$ cat src/rtl/alu_op_sequencer_pkg.sv
// rtl/alu_op_sequencer_pkg.sv - shared types, opcode constants and helpers for the op sequencer
package alu_seq_pkg;

  typedef enum logic [1:0] {
    IDLE = 2'd0,
    EXEC = 2'd1,
    HOLD = 2'd2
  } seq_state_e;

  localparam logic [3:0] OP_X1 = 4'b0001;
  localparam logic [3:0] OP_X2 = 4'b0010;
  localparam logic [3:0] OP_X3 = 4'b0011;
  localparam logic [3:0] OP_X4 = 4'b0100;
  localparam logic [3:0] OP_X5 = 4'b0101;
  localparam logic [3:0] OP_X6 = 4'b0110;
  localparam logic [3:0] OP_X7 = 4'b0111;
  localparam logic [3:0] OP_X8 = 4'b0000;

  localparam logic [7:0] DEF_MULTI_MASK = 8'b0110_0000;
  localparam int         DEF_MULTI_LAT  = 4;

  // Only the lower eight codes select a mux leg; anything with the top bit set is unmapped.
  function automatic logic is_illegal_op(input logic [3:0] op);
    return op[3];
  endfunction

endpackage

$ cat src/rtl/alu_op_sequencer_if.sv
// rtl/alu_op_sequencer_if.sv - request/result handshake and mux bundle for the op sequencer
interface alu_op_sequencer_if #(
  parameter int N = 32
);
  logic         flush;
  logic         in_valid;
  logic         in_ready;
  logic [3:0]   in_opcode;
  logic [3:0]   mux_sel;
  logic         unit_start;
  logic [N-1:0] mux_out;
  logic         out_valid;
  logic         out_ready;
  logic [N-1:0] out_result;
  logic         out_err;
  logic         busy;

  modport master (
    output flush, in_valid, in_opcode, mux_out, out_ready,
    input  in_ready, mux_sel, unit_start, out_valid, out_result, out_err, busy
  );

  modport slave (
    input  flush, in_valid, in_opcode, mux_out, out_ready,
    output in_ready, mux_sel, unit_start, out_valid, out_result, out_err, busy
  );
endinterface

$ cat src/rtl/alu_op_sequencer_lat_counter.sv
// rtl/alu_op_sequencer_lat_counter.sv - loadable 4-bit latency down-counter with zero flag
module alu_lat_counter (
  input  logic       clk,
  input  logic       rst_n,
  input  logic       clr_i,
  input  logic       load_i,
  input  logic [3:0] load_val_i,
  input  logic       en_i,
  output logic       zero_o
);

  logic [3:0] count_q;
  logic [3:0] count_d;

  // Clear beats load beats decrement; decrement saturates at zero.
  always_comb begin
    count_d = count_q;
    if (clr_i) begin
      count_d = 4'd0;
    end else if (load_i) begin
      count_d = load_val_i;
    end else if (en_i && (count_q != 4'd0)) begin
      count_d = count_q - 4'd1;
    end
  end

  // Counter register.
  always_ff @(posedge clk or negedge rst_n) begin
    if (!rst_n) begin
      count_q <= 4'd0;
    end else begin
      count_q <= count_d;
    end
  end

  assign zero_o = (count_q == 4'd0);

endmodule

$ cat src/rtl/alu_op_sequencer.sv
// rtl/alu_op_sequencer.sv - issue controller for the execute-stage result mux
module alu_op_sequencer
  import alu_seq_pkg::*;
#(
  parameter int         N          = 32,
  parameter logic [7:0] MULTI_MASK = DEF_MULTI_MASK,
  parameter int         MULTI_LAT  = DEF_MULTI_LAT
) (
  input  logic                clk,
  input  logic                rst_n,
  alu_op_sequencer_if.slave   bus
);

  seq_state_e   state_q, state_d;
  logic [3:0]   mux_sel_q, mux_sel_d;
  logic         unit_start_q, unit_start_d;
  logic         out_valid_q, out_valid_d;
  logic [N-1:0] out_result_q, out_result_d;
  logic         out_err_q, out_err_d;

  logic         in_ready;
  logic         accept;
  logic         op_legal;
  logic         op_multi;
  logic [3:0]   op_lat_m1;
  logic         cnt_clr, cnt_load, cnt_en, cnt_zero;

  // A new op may issue from IDLE, or from HOLD on the same edge the held result retires.
  assign in_ready  = !bus.flush &&
                     ((state_q == IDLE) || ((state_q == HOLD) && bus.out_ready));
  assign accept    = bus.in_valid && in_ready;
  assign op_legal  = !is_illegal_op(bus.in_opcode);
  assign op_multi  = MULTI_MASK[bus.in_opcode[2:0]];
  assign op_lat_m1 = op_multi ? 4'(MULTI_LAT - 1) : 4'd0;

  alu_lat_counter u_lat_counter (
    .clk        (clk),
    .rst_n      (rst_n),
    .clr_i      (cnt_clr),
    .load_i     (cnt_load),
    .load_val_i (op_lat_m1),
    .en_i       (cnt_en),
    .zero_o     (cnt_zero)
  );

  // Next-state and register updates; flush overrides every other transition.
  always_comb begin
    state_d      = state_q;
    mux_sel_d    = mux_sel_q;
    unit_start_d = 1'b0;
    out_valid_d  = out_valid_q;
    out_result_d = out_result_q;
    out_err_d    = out_err_q;
    cnt_clr      = 1'b0;
    cnt_load     = 1'b0;
    cnt_en       = 1'b0;

    if (bus.flush) begin
      state_d     = IDLE;
      out_valid_d = 1'b0;
      out_err_d   = 1'b0;
      cnt_clr     = 1'b1;
    end else begin
      case (state_q)
        EXEC: begin
          if (cnt_zero) begin
            out_result_d = bus.mux_out;
            out_err_d    = 1'b0;
            out_valid_d  = 1'b1;
            state_d      = HOLD;
          end else begin
            cnt_en = 1'b1;
          end
        end
        HOLD: begin
          if (bus.out_ready) begin
            out_valid_d = 1'b0;
            state_d     = IDLE;
          end
        end
        default: ;
      endcase

      if (accept) begin
        if (op_legal) begin
          mux_sel_d    = bus.in_opcode;
          state_d      = EXEC;
          cnt_load     = 1'b1;
          unit_start_d = op_multi;
          out_valid_d  = 1'b0;
        end else begin
          state_d      = HOLD;
          out_result_d = '0;
          out_err_d    = 1'b1;
          out_valid_d  = 1'b1;
        end
      end
    end
  end

  // State and output registers.
  always_ff @(posedge clk or negedge rst_n) begin
    if (!rst_n) begin
      state_q      <= IDLE;
      mux_sel_q    <= 4'b0000;
      unit_start_q <= 1'b0;
      out_valid_q  <= 1'b0;
      out_result_q <= '0;
      out_err_q    <= 1'b0;
    end else begin
      state_q      <= state_d;
      mux_sel_q    <= mux_sel_d;
      unit_start_q <= unit_start_d;
      out_valid_q  <= out_valid_d;
      out_result_q <= out_result_d;
      out_err_q    <= out_err_d;
    end
  end

  assign bus.in_ready   = in_ready;
  assign bus.mux_sel    = mux_sel_q;
  assign bus.unit_start = unit_start_q;
  assign bus.out_valid  = out_valid_q;
  assign bus.out_result = out_result_q;
  assign bus.out_err    = out_err_q;
  assign bus.busy       = (state_q != IDLE);

endmodule

$ cat src/flat_wrapper.sv
// flat-port wrapper written by rule: the top's interface ports become plain ports
module alu_op_sequencer_flat import alu_seq_pkg::*;
#(
  parameter int         N          = 32,
  parameter logic [7:0] MULTI_MASK = DEF_MULTI_MASK,
  parameter int         MULTI_LAT  = DEF_MULTI_LAT
)
  (clk, rst_n, bus_flush, bus_in_valid, bus_in_opcode, bus_mux_out, bus_out_ready, bus_in_ready, bus_mux_sel, bus_unit_start, bus_out_valid, bus_out_result, bus_out_err, bus_busy);
  alu_op_sequencer_if #(.N(N)) bus_i ();
  input  logic clk;
  input  logic rst_n;
  input wire logic [$bits(bus_i.flush)-1:0] bus_flush;
  input wire logic [$bits(bus_i.in_valid)-1:0] bus_in_valid;
  input wire logic [$bits(bus_i.in_opcode)-1:0] bus_in_opcode;
  input wire logic [$bits(bus_i.mux_out)-1:0] bus_mux_out;
  input wire logic [$bits(bus_i.out_ready)-1:0] bus_out_ready;
  output wire logic [$bits(bus_i.in_ready)-1:0] bus_in_ready;
  output wire logic [$bits(bus_i.mux_sel)-1:0] bus_mux_sel;
  output wire logic [$bits(bus_i.unit_start)-1:0] bus_unit_start;
  output wire logic [$bits(bus_i.out_valid)-1:0] bus_out_valid;
  output wire logic [$bits(bus_i.out_result)-1:0] bus_out_result;
  output wire logic [$bits(bus_i.out_err)-1:0] bus_out_err;
  output wire logic [$bits(bus_i.busy)-1:0] bus_busy;
  assign bus_i.flush = bus_flush;
  assign bus_i.in_valid = bus_in_valid;
  assign bus_i.in_opcode = bus_in_opcode;
  assign bus_i.mux_out = bus_mux_out;
  assign bus_i.out_ready = bus_out_ready;
  assign bus_in_ready = bus_i.in_ready;
  assign bus_mux_sel = bus_i.mux_sel;
  assign bus_unit_start = bus_i.unit_start;
  assign bus_out_valid = bus_i.out_valid;
  assign bus_out_result = bus_i.out_result;
  assign bus_out_err = bus_i.out_err;
  assign bus_busy = bus_i.busy;
  alu_op_sequencer #(.N(N), .MULTI_MASK(MULTI_MASK), .MULTI_LAT(MULTI_LAT)) u_core (.clk(clk), .rst_n(rst_n), .bus(bus_i));
endmodule
$ cat config.mk
export PLATFORM = ihp-sg13g2
export DESIGN_NAME = alu_op_sequencer_flat
export DESIGN_NICKNAME = d
export VERILOG_FILES = /design/src/rtl/alu_op_sequencer_pkg.sv /design/src/rtl/alu_op_sequencer_if.sv /design/src/rtl/alu_op_sequencer_lat_counter.sv /design/src/rtl/alu_op_sequencer.sv /design/src/flat_wrapper.sv
export SDC_FILE = /design/constraint.sdc
export NUM_CORES = 1
export LEC_CHECK = 0
export ABC_AREA = 1
export ABC_CLOCK_PERIOD_IN_PS = 2000
export BUFFER_PORTS_ARGS = -buffer_cell sg13g2_buf_2
export CORE_ASPECT_RATIO = 0.9
export CORE_MARGIN = 20
export CORE_UTILIZATION = 53
export CTS_CLUSTER_DIAMETER = 100
export DETAILED_ROUTE_END_ITERATION = 10
export PLACE_DENSITY = 0.86
export SYNTH_ARGS = -nofsm -noshare
export SYNTH_HDL_FRONTEND = slang
export SYNTH_SLANG_ARGS = --single-unit
$ cat constraint.sdc
create_clock -name clk -period 2 [get_ports clk]
set_input_delay 0.1 -clock clk [delete_from_list [all_inputs] [get_ports clk]]
set_output_delay 0.1 -clock clk [all_outputs]
set_load 0.1 [all_outputs]
==> results of run 1 <==
[metal layers]
metal | wire [um] | up-vias | GRT usage
Metal3 | 3190 | 34 | 0.110
Metal5 | 0 | - | 0
Metal1 | - | 967 | -
Metal2 | 4160 | 727 | 0.179
Metal4 | 182 | 0 | 0.00126
[worst max-delay path, delay by kind of cell]
kind / cells / cell delay (ns)
simple gates: 3 / 0.53
buf+inv: 5 / 0.92
[placed cells by master (no fill, tap or decap), drive strengths merged]
cell	count
a21oi	37
and2	1
buf	114
dfrbpq	43
dlygate4sd3	1
inv	19
mux2	2
nand2	19
nand2b	1
nand3	6
nand4	1
nor2	41
nor3	34
o21ai	2
tielo	1
xnor2	2
[power groups by stage]
stage	combinational (uW)	clock, uW	sequential (uW)
after detailed placement	1350	0	1630
final	1340	354	1610
after global routing	1400	391	1630
after global placement	1330	0	1620
after CTS	1350	364	1610
after floorplan	217	0	2450
[metrics by stage]
| stage | cell area (um2) | hold slack (ns) |
|---|---|---|
| 3_3_place_gp | 4360 | 0.225 |
| 4_1_cts | 4520 | 0.00504 |
| 3_5_place_dp | 4360 | 0.227 |
| 5_1_grt | 4540 | 0.0425 |
| 2_1_floorplan | 3570 | 0.153 |
| 6_report | 4540 | 0.0596 |
[sequential cells by signal (all words and copies together), names as in the netlist]
name / flops
u_core.bus.mux_sel: 3
u_core.bus.out_err: 1
u_core.bus.out_result: 32
u_core.bus.out_valid: 1
u_core.bus.unit_start: 1
u_core.state_q: 1
u_core.u_lat_counter.count_q: 4
[worst max path at each step]
stage | end
detailed placement | u_core.bus.out_result[31]
global route | u_core.bus.out_result[9]
floorplan | u_core.u_lat_counter.count_q[0]
global placement | u_core.bus.out_result[17]
finish | u_core.bus.out_result[31]
CTS | u_core.bus.out_result[31]
[logic make-up (layout without fill, tap and decap cells)]
kind of cell | after synthesis | in the layout
AOI/OAI and AO/OA | 39 | 39
xor gates and xnor gates | 2 | 2
buffers and inverters | 29 | 134
DFF | 43 | 43
muxes | 2 | 2
other | 1 | 1
and+or+nand+nor | 103 | 103
[cell type report]
type / instances / area (um2) / share of cell area
Clock buffer: 9 / 131 / 0.0288
Clock inverter: 5 / 27.2 / 0.00600
Inverter: 14 / 76.2 / 0.0168
Multi-Input combinational cell: 146 / 1260 / 0.278
Sequential cell: 43 / 2110 / 0.464
Tie cell: 1 / 7.26 / 0.00160
Timing Repair Buffer: 106 / 927 / 0.204
==> impl_metrics.csv, run 1 <==
group,metric,value,unit
power_and_ir_drop,pwr-share-clk,0.107,
sta,period_share,0.730,
clocking,cts_buffers,9,
setup_path,cp.required,2.10,ns
sta,tightestPinTransition,0.294,ns
route,drtAntennaViolNets,0,
placement,place_ws,0.632,ns
floorplanning,die_w,126,um
power_and_ir_drop,pwr_density_cell,728,mW/mm2
global_routing,antenna_found_initial,0,
finish,fill_cells,323,
hold_path,worstHoldStart,"bus_mux_out[18]",
global_routing,grt_pass1_wl,11300,um
yosys,ys_warn_count,1,
sta,setup-violations-final,0,
setup_path,end_kind,"flop",
sta,maxSlewViolCount,0,
setup_path,path_class,"in -> reg",
finish,final_cells,324,
yosys,synth-compound-area-share,0.0992,
hold_path,hold_depth,3,
power_and_ir_drop,leakage,0.124,uW
yosys,yosys.area_share.simple,0.236,
setup_path,r2r_end,"u_core.bus.out_result[31]",
finish,syn_to_final_growth,27.2,%
sta,fin_crit,1.46,ns
setup_path,rrSetupSlack,0.62,ns
placement,port_buffers,80,
global_routing,overflow,0,
floorplanning,die_h,118,um
power_and_ir_drop,p_comb_frac,0.405,
yosys,synth_xor_area_frac,0.00814,
global_routing,grt_max_degree,9,
setup_path,worst_setup_path_start_kind,"input port",
sta,fin_ws,0.541,ns
setup_path,critical_path.cell_chain,"dlygate4sd3_1 -> buf_2 -> inv_1 -> nand3_1 -> nor2_1 -> buf_2 -> buf_1 -> nor3_1",
sta,setup_tns,0,ns
sta,rsz0062_at_grt,"false",
power_and_ir_drop,vdd_drop_max,6.77,mV
setup_path,crit_path_frequent_cell,"buf_2",
yosys,synth_seq_cells,43,
yosys,synth_area_leaders,"dfrbpq_1 (59%), a21oi_1 (9.4%), nor3_1 (8.4%)",
finish,drive_above_1_share,0.290,
power_and_ir_drop,p_int,1940,uW
outcome,status,"finished clean",
yosys,yosys.area.top_type_share,0.591,
setup_path,arrival,1.56,ns
placement,dp.cells,309,
placement,finalWeightedCongestion,0.534,
route,wl,7530,um
clocking,postCtsSetupBuffers,0,
power_and_ir_drop,p_sw_frac,0.412,
clocking,clock_latency,0.22,ns
route,via_per_inst,5.33,
power_and_ir_drop,design_power_total,3300,uW
clocking,cts_tree,"built",
yosys,yosysMostFrequentCell,"dfrbpq_1",
yosys,syn_area,0.00357,mm2
yosys,muxShareOfSynthArea,0.0102,
power_and_ir_drop,p_switching,1360,uW
sta,fanout_violations,0,
route,avgRoutedWirePerCell,23.2,um
hold_path,hold_path_class,"in -> reg",
floorplanning,die_area,0.0149,mm2
clocking,htree_levels,3,
yosys,synth_top_cell_by_area,"dfrbpq_1",
floorplanning,core_area,0.00617,mm2
finish,nets,362,
clocking,cts.sinks,43,
route,vias,1728,
finish,fin_util,0.735,
sta,hold_viol_final,0,
yosys,synth_comb_area_leader,"simple AND/OR/NAND/NOR gates",
yosys,ys.flop_type,"dfrbpq_1",
yosys,syn-num-nets,260,
setup_path,rr_worst_depth,6,
global_routing,grt_pass1_vias,1747,
floorplanning,rows,19,
route,dr.pass1.iters,4,
route,drc,0,
finish,diodes,0,
sta,fin_skew,0.00402,ns
setup_path,critical_path.max_fanout,7,
yosys,synth.distinct_cells,19,
floorplanning,taps,0,
route,drt-initial-drc-count,50,
power_and_ir_drop,pwr-share-seq,0.488,
floorplanning,io_pins,82,
setup_path,cp-startpoint,"bus_flush",
run,max_cap_violations,0,
setup_path,slowest_delay,0.36,ns
placement,hpwlAfterDp,6180,um
setup_path,worstReg2RegStart,"u_core.bus.out_valid",
yosys,avgSynthCellArea,16.3,um2
global_routing,grtUsageTotal,0.0703,
sta,fmax,0.685,GHz
yosys,synth_cells,219,
floorplanning,initial_utilization,0.578,
hold_path,holdPathEnd,"u_core.bus.out_result[18]",
clocking,cts_buffer_depth,2,
clocking,clk_pin_slew_worst_paths,0.04,ns
sta,maxSlewHeadroom,0.883,
yosys,synth.top_cells.by_count,"dfrbpq_1 (43), nor2_1 (40), a21oi_1 (37), nor3_1 (33), nand2_1 (18)",
setup_path,cp_slowest_cell,"dlygate4sd3_1",
clocking,cts_resized,0,
clocking,root_buffer,"buf_4",
yosys,ys_seq_area_frac,0.591,
clocking,hold_buffers,0,
(Power assumes the default switching activity.)
==> inputs of run 2 (changes only) <==
--- a/config.mk
+++ b/config.mk
@@ -6,14 +6,14 @@
 export NUM_CORES = 1
 export LEC_CHECK = 0
 export ABC_AREA = 1
-export ABC_CLOCK_PERIOD_IN_PS = 2000
+export ABC_CLOCK_PERIOD_IN_PS = 1250
 export BUFFER_PORTS_ARGS = -buffer_cell sg13g2_buf_2
 export CORE_ASPECT_RATIO = 0.9
 export CORE_MARGIN = 20
-export CORE_UTILIZATION = 53
+export CORE_UTILIZATION = 45
 export CTS_CLUSTER_DIAMETER = 100
 export DETAILED_ROUTE_END_ITERATION = 10
-export PLACE_DENSITY = 0.86
+export PLACE_DENSITY = 0.78
 export SYNTH_ARGS = -nofsm -noshare
 export SYNTH_HDL_FRONTEND = slang
 export SYNTH_SLANG_ARGS = --single-unit
==> constraint.sdc (replaced) <==
create_clock -name clk -period 1.25 [get_ports clk]
set_input_delay 0.0625 -clock clk [delete_from_list [all_inputs] [get_ports clk]]
set_output_delay 0.0625 -clock clk [all_outputs]
set_load 0.1 [all_outputs]
==> run 2 against run 1 <==
  * Sequential share of layout area fell by 2.1 points
  * Setup slack got worse by 0.48 ns
  * Clock power rose by 60%
  * Cell area rose by 4.9%
  * Sequential cell count did not move
  * Global-route usage fell by 0.27 points
  * Final cell count rose by 3.4%
  * Hold slack got worse by 0.036 ns
  * Die area rose by 12%
  * Clock-buffer cell count did not move
==> impl_metrics.csv, run 2 (synthesis results as in run 1) <==
group,metric,value,unit
outcome,status,"finished clean",
finish,drive_above_1_share,0.346,
finish,nets,373,
setup_path,path_class,"reg -> reg",
finish,fill_cells,406,
sta,fanout_violations,0,
floorplanning,initial_utilization,0.480,
setup_path,critical_path.max_fanout,7,
finish,diodes,0,
sta,setup_tns,0,ns
sta,period_share,0.949,
floorplanning,die_w,134,um
setup_path,worst_setup_path_start_kind,"flop",
floorplanning,taps,0,
finish,syn_to_final_growth,33.5,%
sta,tightestPinTransition,0.238,ns
power_and_ir_drop,p_sw_frac,0.412,
route,via_per_inst,5.30,
floorplanning,die_area,0.0167,mm2
finish,final_area,0.00476,mm2
route,wl,7880,um
sta,hold_viol_final,0,
global_routing,grtUsageTotal,0.0676,
route,vias,1775,
global_routing,antenna_found_initial,0,
sta,fmax,0.843,GHz
clocking,root_buffer,"buf_4",
sta,maxSlewViolCount,0,
placement,place_area,0.00451,mm2
route,avgRoutedWirePerCell,23.5,um
sta,fin_crit,1.19,ns
floorplanning,io_pins,82,
floorplanning,die_h,124,um
placement,place_ws,0.0244,ns
power_and_ir_drop,pwr-share-seq,0.482,
route,drc,0,
global_routing,grt_max_degree,9,
clocking,cts_buffer_depth,2,
clocking,cts_buffers,9,
power_and_ir_drop,vdd_drop_max,8.20,mV
finish,largest_reg_flops,32,
power_and_ir_drop,leakage,0.192,uW
sta,fin_skew,0.00449,ns
setup_path,arrival,1.27,ns
global_routing,grt_pass1_wl,12300,um
finish,fin_util,0.641,
setup_path,end_kind,"flop",
route,wl_metal3,3530,um
clocking,cts_tree,"built",
placement,finalWeightedCongestion,0.549,
finish,ff_latch_area,0.00211,mm2
global_routing,grt_pass1_vias,1925,
finish,multi_input_area,0.00128,mm2
finish,most-common-layout-cells,"buf_2 (89), dfrbpq_1 (40), nor2_1 (38), a21oi_1 (37), nor3_1 (31)",
setup_path,cp.required,1.34,ns
route,wl_metal2,4300,um
run,max_cap_violations,0,
clocking,clock_latency,0.22,ns
sta,fin_ws,0.0638,ns
route,drt-initial-drc-count,60,
placement,hpwlAfterDp,6570,um
placement,port_buffers,80,
clocking,cts.sinks,43,
clocking,htree_levels,3,
hold_path,hold_path_class,"in -> reg",
power_and_ir_drop,pwr_density_cell,1120,mW/mm2
clocking,clk_pin_slew_worst_paths,0.04,ns
sta,maxSlewHeadroom,0.905,
global_routing,overflow,0,
route,dr.pass1.iters,4,
power_and_ir_drop,p_comb_frac,0.411,
power_and_ir_drop,pwr-share-clk,0.106,
route,drtAntennaViolNets,0,
floorplanning,rows,21,
sta,setup-violations-final,0,
power_and_ir_drop,p_int,3150,uW
route,wl_metal4,43,um
finish,mostFrequentLayoutCell,"buf_2",
power_and_ir_drop,p_switching,2200,uW
floorplanning,core_area,0.00743,mm2
-- run 2: final timing paths --
check / cells after the start / from / end / slack (ns)
setup / recovery: 7 / u_core.u_lat_counter.count_q[0] / u_core.bus.out_result[21] / 0.06
hold / removal: 3 / bus_mux_out[10] / u_core.bus.out_result[10] / 0.02
setup reg to reg: 7 / u_core.u_lat_counter.count_q[0] / u_core.bus.out_result[21] / 0.06
hold reg to reg: 2 / u_core.bus.out_result[27] / u_core.bus.out_result[27] / 0.29
max in group asynchronous: 3 / rst_n / u_core.bus.out_result[26] / 0.82
min in group asynchronous: 2 / rst_n / u_core.bus.out_result[22] / 0.15
-- run 2: per-layer routing --
| metal | vias to the layer above | track usage | share of wire |
|---|---|---|---|
| Metal1 | 988 | - | - |
| Metal2 | 774 | 0.163 | 0.55 |
| Metal3 | 13 | 0.113 | 0.45 |
| Metal4 | 0 | 0 | 0.0055 |
| Metal5 | - | 0 | 0 |
-- run 2: worst max-delay path, cell delays in order, from the launching register on --
cell and delay [ns]:
dfrbpq_2 0.20, nor2_2 0.08, nand3_1 0.14, nor3_2 0.17
buf_8 0.12, buf_1 0.14, a21oi_1 0.10, nor3_1 0.10
-- run 2: area by class of cell --
class	instances	share of cell area
clock buffers	9	0.0274
clock inverters	5	0.00572
inverters	14	0.0160
multi-input cells	146	0.270
flip-flops and latches	43	0.444
tie cells	1	0.00152
repair buffers	117	0.236
-- run 2: what timing repair did --
action	4_1_cts	5_1_grt
gates resized for setup	0	15
hold buffers	1	0
setup endpoints to repair	0	24
setup buffers	0	2
hold endpoints to repair	1	0
-- run 2: per-stage QoR --
step | std cells | hold WS, ns | total power, uW
finish | 335 | 0.0231 | 5350
global route | 335 | 0.00251 | 5550
CTS | 333 | 0.0129 | 5360
detailed placement | 318 | 0.202 | 4790
global placement | 317 | 0.199 | 4770
floorplan | 219 | 0.115 | 4270
-- run 2: power groups by stage --
| stage | logic [uW] | registers, uW | clock network [uW] |
|---|---|---|---|
| after detailed placement | 2190 | 2600 | 0 |
| final | 2200 | 2580 | 568 |
| after global routing | 2310 | 2610 | 633 |
| after floorplan | 347 | 3920 | 0 |
| after CTS | 2190 | 2580 | 581 |
| after global placement | 2160 | 2600 | 0 |
==> inputs of run 3 (changes only) <==
--- a/config.mk
+++ b/config.mk
@@ -9,11 +9,11 @@
 export ABC_CLOCK_PERIOD_IN_PS = 1250
 export BUFFER_PORTS_ARGS = -buffer_cell sg13g2_buf_2
 export CORE_ASPECT_RATIO = 0.9
-export CORE_MARGIN = 20
 export CORE_UTILIZATION = 45
 export CTS_CLUSTER_DIAMETER = 100
 export DETAILED_ROUTE_END_ITERATION = 10
 export PLACE_DENSITY = 0.78
+export SETUP_SLACK_MARGIN = 0.4
 export SYNTH_ARGS = -nofsm -noshare
 export SYNTH_HDL_FRONTEND = slang
 export SYNTH_SLANG_ARGS = --single-unit
==> run 3 against run 2 <==
  * Cell area grew 17%
  * Core utilization grew 11 points
  * Routed wire length grew 18%
  * Clock-buffer cell count is the same
  * Critical endpoint is now u_core.bus.out_result[19]
  * Largest cell class unchanged
  * Largest power group unchanged
==> impl_metrics.csv, run 3 (synthesis results as in run 1) <==
group,metric,value,unit
sta,setup_tns,0,ns
floorplanning,rows,21,
sta,rsz0062_at_grt,"true",
global_routing,grt_pass1_wl,13300,um
finish,drive_above_1_share,0.463,
floorplanning,die_area,0.0154,mm2
route,dr.pass1.iters,4,
global_routing,overflow,0,
sta,tightestPinTransition,0.237,ns
sta,maxSlewViolCount,0,
placement,port_buffers,80,
finish,diodes,0,
finish,most-common-layout-cells,"buf_2 (87), dfrbpq_1 (39), buf_1 (36), a21oi_1 (34), nor2_2 (31)",
finish,nets,416,
placement,finalWeightedCongestion,0.522,
power_and_ir_drop,vdd_drop_max,11.6,mV
global_routing,grt_pass1_vias,2064,
global_routing,antenna_found_initial,0,
sta,fmax,0.838,GHz
route,drt-initial-drc-count,122,
sta,hold_viol_final,0,
run,max_cap_violations,0,
floorplanning,die_h,119,um
setup_path,cp_slowest_cell,"dfrbpq_2",
sta,fin_crit,1.19,ns
hold_path,hold_path_class,"in -> reg",
power_and_ir_drop,design_power_total,5620,uW
setup_path,path_class,"reg -> reg",
setup_path,worst_setup_path_start_kind,"flop",
route,via_per_inst,5.41,
outcome,status,"finished clean",
setup_path,arrival,1.29,ns
floorplanning,io_pins,82,
setup_path,critical_path.cell_chain,"nor2_2 -> nand3_1 -> buf_1 -> nor3_2 -> buf_8 -> buf_4 -> a21oi_1 -> nor3_2",
sta,worst_hold_slack,0.0160,ns
power_and_ir_drop,pwr_density_cell,1010,mW/mm2
floorplanning,die_w,129,um
sta,period_share,0.955,
clocking,cts_buffers,9,
route,drtAntennaViolNets,0,
finish,multi_input_area,0.00146,mm2
sta,maxSlewHeadroom,0.905,
setup_path,slowest_delay,0.19,ns
sta,setup-violations-final,0,
setup_path,crit_path_frequent_cell,"nor3_2",
placement,hpwlAfterDp,6300,um
clocking,htree_levels,3,
floorplanning,core_area,0.00739,mm2
sta,fanout_violations,0,
clocking,cts_tree,"built",
route,drc,0,
floorplanning,initial_utilization,0.482,
setup_path,critical_path.max_fanout,8,
finish,fill_cells,314,
clocking,cts.sinks,43,
finish,fin_util,0.755,
setup_path,crit_family,"simple AND/OR/NAND/NOR gates",
clocking,cts_buffer_depth,2,
floorplanning,taps,0,
route,avgRoutedWirePerCell,24.7,um
clocking,root_buffer,"buf_4",
setup_path,cp.required,1.34,ns
finish,syn_to_final_growth,56.5,%
setup_path,end_kind,"flop",
finish,largest_reg_flops,32,
sta,fin_skew,0.00383,ns
power_and_ir_drop,leakage,0.164,uW
route,vias,2046,
clocking,clk_pin_slew_worst_paths,0.04,ns
setup_path,path_buf_inv,3,
clocking,clock_latency,0.23,ns
route,wl,9320,um
finish,ff_latch_area,0.00211,mm2
finish,mostFrequentLayoutCell,"buf_2",
global_routing,grtUsageTotal,0.0787,
global_routing,grt_max_degree,9,
==> run 3: cell types whose count changed in the layout (fill, tap and decap cells not counted), moves of 4 or more <==
| cell | before | now |
|---|---|---|
| inv_1 | 19 | 13 |
| buf_1 | 19 | 36 |
| nand2_1 | 18 | 10 |
| nor2_2 | 3 | 31 |
| nor3_1 | 31 | 27 |
| nor3_2 | 3 | 7 |
| dlygate4sd3_1 | 1 | 19 |
| inv_2 | 0 | 5 |
| nor2_1 | 38 | 10 |
| buf_8 | 5 | 14 |
| nand2_2 | 1 | 9 |
==> run 3: metrics by stage <==
stage	cell area (um2)	std cells	setup slack [ns]
detailed placement	4450	313	0.0297
global placement	4450	313	0.109
CTS	4930	351	0.174
floorplan	3610	219	0.251
global route	5580	378	-0.0315
finish	5580	378	0.0563
==> run 3: final cells by class <==
cell class,instances,area share
flip-flops and latches,43,0.379
inverters,14,0.0163
repair buffers,160,0.313
clock buffers,9,0.0234
clock inverters,5,0.00488
multi-input cells,146,0.262
tie cells,1,0.00130
==> run 3: final timing paths <==
| kind | start | end | slack (ns) | depth (start not counted) |
|---|---|---|---|---|
| max in group asynchronous | rst_n | u_core.bus.out_result[12] | 0.74 | 3 |
| max | u_core.u_lat_counter.count_q[0] | u_core.bus.out_result[19] | 0.06 | 8 |
| min reg2reg | u_core.u_lat_counter.count_q[3] | u_core.u_lat_counter.count_q[3] | 0.28 | 2 |
| min in group asynchronous | rst_n | u_core.bus.mux_sel[2] | 0.08 | 1 |
| max reg2reg | u_core.u_lat_counter.count_q[0] | u_core.bus.out_result[19] | 0.06 | 8 |
| min | bus_mux_out[25] | u_core.bus.out_result[25] | 0.02 | 3 |
==> run 3: routing by layer <==
metal | track usage | wire length [um] | up-vias
Metal4 | 0.00515 | 451 | 2
Metal3 | 0.124 | 3810 | 72
Metal2 | 0.193 | 5020 | 896
Metal5 | 0 | 38 | -
Metal1 | - | - | 1076
==> run 3: report_power, final <==
part	internal [uW]	switching (uW)	total, uW
clock network	276	304	580
registers	2440	146	2580
logic	593	1860	2460
==> run 3: tightest hold or removal path: stages <==
cell	delay [ns]
buf_2	0.06
nor2_2	0.05
nor3_1	0.04
==> run 3: repair_timing <==
item / in CTS / in global routing
resized for setup: 30 / 55
setup buffers: 23 / 9
endpoints found under the hold margin: 1 / 18
pin swaps: 8 / 7
setup endpoints to repair: 44 / 45
hold buffers: 1 / 18
